--- src/rtl/vme_a16_master.sv ---
// VME A16/D16 single-cycle bus initiator: runs one local read or write on the
// backplane and reports read data, bus error and timeout status.
module vme_a16_master #(
    parameter logic [5:0] AM_CODE     = 6'h29,
    parameter int         SETUP_CYC   = 2,
    parameter int         TIMEOUT_CYC = 255
) (
    input  logic        I_CLK_32M,
    input  logic        I_VME_SYSRESET,
    input  logic        I_REQ,
    input  logic        I_REQ_WR,
    input  logic [14:0] I_REQ_ADDR,
    input  logic [15:0] I_REQ_WDATA,
    output logic        O_BUSY,
    output logic        O_DONE,
    output logic        O_ERR,
    output logic        O_TIMEOUT,
    output logic [15:0] O_RDATA,
    output logic        O_VME_AS,
    output logic        O_VME_DS0,
    output logic        O_VME_DS1,
    output logic        O_VME_WR,
    output logic [14:0] O_VME_A,
    output logic        O_VME_LWORD,
    output logic [5:0]  O_VME_AM,
    output logic [15:0] O_VME_D,
    output logic        O_VME_D_OE,
    input  logic [15:0] I_VME_D,
    input  logic        I_VME_DTACK,
    input  logic        I_VME_BERR
);

    typedef enum logic [2:0] {IDLE, SETUP, STROBE, WAIT_ACK, RELEASE, WAIT_REL} state_t;

    localparam logic [7:0] SETUP_LAST   = 8'(SETUP_CYC - 1);
    localparam logic [7:0] TIMEOUT_LAST = 8'(TIMEOUT_CYC - 1);

    state_t      state_q, state_d;
    logic [7:0]  cnt_q, cnt_d;
    logic        dtackMeta_q, dtackSync_q, berrMeta_q, berrSync_q;
    logic        as_q, as_d, ds_q, ds_d, wr_q, wr_d, dOe_q, dOe_d;
    logic        busy_q, busy_d, done_q, done_d, err_q, err_d, timeout_q, timeout_d;
    logic [14:0] addr_q, addr_d;
    logic [5:0]  am_q, am_d;
    logic [15:0] wdata_q, wdata_d, rdata_q, rdata_d;
    logic        ackSeen, berrSeen, cntExpired, lineReleased;

    assign ackSeen      = !dtackSync_q;
    assign berrSeen     = !berrSync_q;
    assign cntExpired   = (cnt_q == TIMEOUT_LAST);
    assign lineReleased = dtackSync_q && berrSync_q;

    always_ff @(posedge I_CLK_32M or posedge I_VME_SYSRESET) begin
        if (I_VME_SYSRESET) state_q <= IDLE;
        else                state_q <= state_d;
    end

    always_comb begin
        state_d = state_q;
        case (state_q)
            IDLE:     if (I_REQ) state_d = SETUP;
            SETUP:    if (cnt_q == SETUP_LAST) state_d = STROBE;
            STROBE:   state_d = WAIT_ACK;
            WAIT_ACK: if (berrSeen || ackSeen || cntExpired) state_d = RELEASE;
            RELEASE:  state_d = WAIT_REL;
            WAIT_REL: if (lineReleased || cntExpired) state_d = IDLE;
            default:  state_d = IDLE;
        endcase
    end

    // Next values for every registered output; BERR wins over DTACK, which wins over the timeout.
    always_comb begin
        cnt_d     = cnt_q;
        as_d      = as_q;
        ds_d      = ds_q;
        wr_d      = wr_q;
        dOe_d     = dOe_q;
        done_d    = 1'b0;
        err_d     = err_q;
        timeout_d = timeout_q;
        addr_d    = addr_q;
        am_d      = am_q;
        wdata_d   = wdata_q;
        rdata_d   = rdata_q;
        busy_d    = (state_d != IDLE);
        case (state_q)
            IDLE: begin
                if (I_REQ) begin
                    addr_d    = I_REQ_ADDR;
                    am_d      = AM_CODE;
                    wr_d      = !I_REQ_WR;
                    err_d     = 1'b0;
                    timeout_d = 1'b0;
                    cnt_d     = 8'd0;
                    if (I_REQ_WR) begin
                        wdata_d = I_REQ_WDATA;
                        dOe_d   = 1'b1;
                    end
                end
            end
            SETUP: cnt_d = cnt_q + 8'd1;
            STROBE: begin
                as_d  = 1'b0;
                cnt_d = 8'd0;
            end
            WAIT_ACK: begin
                ds_d  = 1'b0;
                cnt_d = cnt_q + 8'd1;
                if (berrSeen) begin
                    err_d = 1'b1;
                end else if (ackSeen) begin
                    if (wr_q) rdata_d = I_VME_D;
                end else if (cntExpired) begin
                    err_d     = 1'b1;
                    timeout_d = 1'b1;
                end
            end
            RELEASE: begin
                as_d  = 1'b1;
                ds_d  = 1'b1;
                dOe_d = 1'b0;
                cnt_d = 8'd0;
            end
            WAIT_REL: begin
                cnt_d = cnt_q + 8'd1;
                if (lineReleased || cntExpired) begin
                    done_d = 1'b1;
                    wr_d   = 1'b1;
                end
            end
            default: ;
        endcase
    end

    // DTACK* and BERR* arrive asynchronously from the backplane, so they are double-flopped.
    always_ff @(posedge I_CLK_32M or posedge I_VME_SYSRESET) begin
        if (I_VME_SYSRESET) begin
            dtackMeta_q <= 1'b1;
            dtackSync_q <= 1'b1;
            berrMeta_q  <= 1'b1;
            berrSync_q  <= 1'b1;
            cnt_q       <= 8'd0;
            as_q        <= 1'b1;
            ds_q        <= 1'b1;
            wr_q        <= 1'b1;
            dOe_q       <= 1'b0;
            busy_q      <= 1'b0;
            done_q      <= 1'b0;
            err_q       <= 1'b0;
            timeout_q   <= 1'b0;
            addr_q      <= 15'd0;
            am_q        <= 6'd0;
            wdata_q     <= 16'd0;
            rdata_q     <= 16'd0;
        end else begin
            dtackMeta_q <= I_VME_DTACK;
            dtackSync_q <= dtackMeta_q;
            berrMeta_q  <= I_VME_BERR;
            berrSync_q  <= berrMeta_q;
            cnt_q       <= cnt_d;
            as_q        <= as_d;
            ds_q        <= ds_d;
            wr_q        <= wr_d;
            dOe_q       <= dOe_d;
            busy_q      <= busy_d;
            done_q      <= done_d;
            err_q       <= err_d;
            timeout_q   <= timeout_d;
            addr_q      <= addr_d;
            am_q        <= am_d;
            wdata_q     <= wdata_d;
            rdata_q     <= rdata_d;
        end
    end

    assign O_BUSY      = busy_q;
    assign O_DONE      = done_q;
    assign O_ERR       = err_q;
    assign O_TIMEOUT   = timeout_q;
    assign O_RDATA     = rdata_q;
    assign O_VME_AS    = as_q;
    assign O_VME_DS0   = ds_q;
    assign O_VME_DS1   = ds_q;
    assign O_VME_WR    = wr_q;
    assign O_VME_A     = addr_q;
    assign O_VME_LWORD = 1'b1;
    assign O_VME_AM    = am_q;
    assign O_VME_D     = wdata_q;
    assign O_VME_D_OE  = dOe_q;

endmodule

--- config.mk ---
export PLATFORM = asap7
export DESIGN_NAME = vme_a16_master
export DESIGN_NICKNAME = d
export VERILOG_FILES = /design/src/rtl/vme_a16_master.sv
export SDC_FILE = /design/constraint.sdc
export NUM_CORES = 1
export LEC_CHECK = 0
export BUFFER_PORTS_ARGS = -buffer_cell BUFx2_ASAP7_75t_R
export CAP_MARGIN = 0
export CORE_MARGIN = 2
export CORE_UTILIZATION = 55
export CORNER = BC
export DETAILED_ROUTE_END_ITERATION = 16
export PLACE_DENSITY_LB_ADDON = 0.08
export SLEW_MARGIN = 40
export SYNTH_ARGS = -nofsm -noshare
export SYNTH_HDL_FRONTEND = slang
export SYNTH_SLANG_ARGS = --single-unit
export TNS_END_PERCENT = 100
--- constraint.sdc ---
# times in ps, capacitances in fF
create_clock -name I_CLK_32M -period 450 [get_ports I_CLK_32M]
set_clock_uncertainty 10 [all_clocks]
set_input_delay 90 -clock I_CLK_32M [delete_from_list [all_inputs] [get_ports I_CLK_32M]]
set_output_delay 90 -clock I_CLK_32M [all_outputs]
set_load 5 [all_outputs]
== Word level (Yosys, flattened, before mapping) ==
Index checks and enable logic that the tools add are counted.
Word-level totals
  flip-flop bits (word level): 71
  input port bits: 53
  logic and storage cells: 84
Cells by class
  $add $sub $neg: 1
  equality and inequality tests: 15
  mux-type cells: 24
  bitwise logic cells: 1
  reduce and logical (&&, ||, !) cells: 25
Operators with widths (count)
  $pmux 8 s3: 1
  $pmux 3 s6: 1
  $mux 3: 4
  $ne 2x2->1 const B: 6
  $pmux 1 s2: 6
  $mux 1: 11
  $reduce_bool 2->1: 5
  $reduce_and 3->1: 3
  $add 8x1->8 const B: 1
  $eq 8x1->1 const B: 1
  $eq 8x8->1 const B: 1
  $mux 8: 1
  $reduce_and 4->1: 2
  $eq 3x2->1 const B: 2
  $eq 3x3->1 const B: 2
  $ne 3x3->1 const B: 2
  $reduce_bool 3->1: 2
  $reduce_and 5->1: 1
  $reduce_and 2->1: 2
  $eq 3x1->1 const B: 1
  $logic_not 1->1: 3
  $logic_not 3->1: 1
  $logic_or 1x1->1: 3
  $reduce_or 3->1: 1
  other kinds (3): 3

== Longest topological paths before layout ==
  word-level depth: 6
  gate-level depth with buffers: 7
  mapped depth without buffers: 5

== Least setup slack after synthesis ==
Ideal clock, no wire load.
  path kind: in2reg
  start: in I_REQ
  end: reg wdata_q[0] (netlist: O_VME_D[0])
  setup time: 14.7 ps
  data arrival time: 200.5 ps
  setup slack: 224.9 ps
  stages on the path: 5
  buffers on the path: 1
  cell sequence: AND3x1 AND2x2 NAND2x1 BUFx2 OA21x2
On the way
  longest elaborated chain between the ends: 1
Ends and longest elaborated chain
  start, declared: RTL line 10  | input logic I_REQ,
  $reduce_and 3->1 (no source line)
  end signal, assigned: RTL line 171  | wdata_q <= wdata_d;
  end, declared: RTL line 45  | logic [15:0] wdata_q, wdata_d, rdata_q, rdata_d;
Every way passes these cells.
A chain may end at the register's enable or synchronous reset.

== Final worst setup path ==
  start: reg state_q[0]
  end: reg rdata_q[4] (netlist: O_RDATA[4])
On the way
  longest elaborated chain between the ends: 2
Ends and longest elaborated chain
  start, declared: RTL line 38  | state_t state_q, state_d;
  start signal, assigned: RTL line 55  | else state_q <= state_d;
  $eq 3x2->1: RTL line 86  | case (state_q)
  $reduce_and 4->1 (no source line)
  end signal, assigned: RTL line 172  | rdata_q <= rdata_d;
  end, declared: RTL line 45
Every way passes these cells.

==> results.txt <==
hold path cells = 1
mean post-synth cell area = 0.142 sq um
Top-Level Pins = 116
DRT iter0 DRCs = 97
Worst-path clk slew = 25 ps
worst slew pin tran = 155 ps
worst-path fanout max = 14
Most Used Layer, Global Route = M2
clock sinks = 71
Post-Route WL = 1070 um
Hold WC Path Type = flip-flop to flip-flop
Hold Violations, Final = 0
Max transition margin = 51.6%
post-synth cell types = 31
M3 Usage GRT = 13.3%
leakage = 28.6 nW
maxcap violations = 0
dominant synthesized flop cell = DFFASRHQNx1
share of post-route cells with drive strength above 1 = 40.7%
clk root buf = BUFx2
M2 Usage GRT = 15.8%
RSZ-0062 raised after global routing = no
die area = 181 sq um
deepest clock path buffer count = 2
global routing usage on M4 = 3.40%
Initial Util = 57.0%
Inserted Clock Buffers = 9
#FFs+latches synth = 71
PortBufs = 111
quantity of gates resized following cts = 0
power per cell area = 19,600 nW/um^2
Overflow after GRT = 0
Layout Area Growth over Synthesis = 27.3%
Post-Syn Area = 49.2 sq um
Final period util = 58.2%
Setup CP Type = flip-flop to flip-flop
post-synthesis instance total = 346
Routed wire per std cell = 1.80 um
CP Data Arrival Time = 284 ps
ANT cells = 0
VDD IR-drop max = 4.83 mV
Synth Warn # = 1
Post-CTS Setup Bufs = 0
total power = 0.00123 W
startpoint types = flip-flop
r2r worst-path depth = 6
Final Slew Violations = 0
Total GRT Usage = 7.30%
Tmin final = 262 ps
Max Freq = 3.82 GHz
DR vias/cell = 6.04
fill cell count = 492
CORE AREA = 86.3 sq um
Final setup viols = 0
CP Capture Type = flip-flop
Rows = 34
Die H = 13.5 um
Via Count = 3,585
status = completed
Worst-Skew Late Latency = 46 ps
ANT nets after route = 0
vias in the first global route = 3,368
Seq/Total Area, Yosys = 54.7%
cts hold-fix bufs = 0
Critical Path RT = 473 ps
Detailed Routing Iterations Pass 1 = 2
Final WS setup = 188 ps
DRC viols = 0
TNS Setup = 0 ps
dpl hpwl = 839 um
final net count = 575
Placer Congestion = 0.537
CTS tree = built
pre-CTS WS = 177 ps
ys async rst share = 100%
largest net degree at the start of global routing = 46
Die Wd = 13.5 um
first-pass GRT wire length = 1710 um
CTS H-tree depth = 3
[metrics by stage]
stage,cell area (sq um),hold slack (ps),util (%),std cells
floorplan,52.4,20.8,-,419
finish,62.6,21.2,72.6,594
CTS,62.6,21.5,72.6,594
global route,62.6,22.1,72.6,594
detailed placement,61.2,21.2,70.9,579
global placement,60.9,21.3,70.6,577
[per-layer routing]
metal  up-vias  wire length (um)
M7           -                 0
M5           0                76
M6           0                 0
M3         244               483
M4          75               120
M2        1904               388
M1        1362                 -
[cell usage after synthesis (all sizes together) (2+ instances only)]
cell	n	area share, %
AND2	5	0.89
NOR2	10	1.8
NAND2	26	4.6
AO21	29	5.2
OAI21	4	0.95
OR3	7	1.3
INV	73	6.5
DFFASRHQN	71	55
OR2	17	3.0
OR4	5	1.0
OA211	3	0.71
BUF	23	3.6
OA21	53	11
AND3	4	0.71
AO32	2	0.47
OR5	3	0.71
[state kept, by name, summed over array words and instances, names as in the netlist, 3 cells and up]
signal,cells
O_RDATA,16
O_VME_D,16
state_q,3
O_VME_A,15
cnt_q,8
[worst max-delay path: stages, from the launching register on]
cell and delay (ps):
DFFASRHQNx1 78, OR3x1 35, OR4x1 50, BUFx6f 27, BUFx6f 20, NAND2x1 9
OA21x2 17
[power by group]
part / switching (W) / internal (W) / total, W
clock: 0.0000815 / 0.0000647 / 0.000146
sequential: 0.0000668 / 0.000374 / 0.000441
combinational: 0.000357 / 0.000284 / 0.000641
[cells by family (layout without fill, tap and decap cells)]
logic type | count (synthesis) | in the layout | share of synthesized area, %
buf+inv | 96 | 203 | 10.1
compound gates | 95 | 95 | 19.5
simple gates | 81 | 81 | 15.1
flops | 71 | 71 | 54.7
other cells | 2 | 75 | 0.178
xor+xnor | 1 | 1 | 0.326
[area by class of cell]
type                            instances  area, sq um  area share, %
Tie cell                               75         3.28           5.24
Tap cell                               68         1.98           3.17
Clock buffer                           13         1.27           2.03
Sequential cell                        71         26.9           43.0
Timing Repair Buffer                  115         8.56           13.7
Inverter                               73         3.24           5.17
Multi-Input combinational cell        177         17.2           27.5
Clock inverter                          2        0.160          0.256
[cell usage in the layout, fill, tap and decap left out, types with 5 or more instances in the layout]
cell / Yosys / layout
TIEHIx1: 1 / 72
DFFASRHQNx1: 71 / 71
OR2x2: 17 / 17
OR3x1: 6 / 6
INVx1: 71 / 70
NOR2x1: 10 / 10
NAND2x1: 26 / 26
AND2x2: 5 / 5
OA21x2: 53 / 53
OR4x1: 5 / 5
BUFx2: 21 / 122
AO21x1: 29 / 29
[worst paths after layout]
path / startpoint / end / slack (ps)
max reg2reg: state_q[0]$_DFF_PP0_ / O_RDATA[4]$_DFFE_PP0P_ / 188
max in group asynchronous: I_VME_SYSRESET / O_VME_A[12]$_DFFE_PP0P_ / 275
min reg2reg: berrMeta_q$_DFF_PP1_ / berrSync_q$_DFF_PP1_ / 21
max: state_q[0]$_DFF_PP0_ / O_RDATA[4]$_DFFE_PP0P_ / 188
min in group asynchronous: I_VME_SYSRESET / O_VME_A[0]$_DFFE_PP0P_ / 61
min: berrMeta_q$_DFF_PP1_ / berrSync_q$_DFF_PP1_ / 21
(Power assumes the default switching activity.)
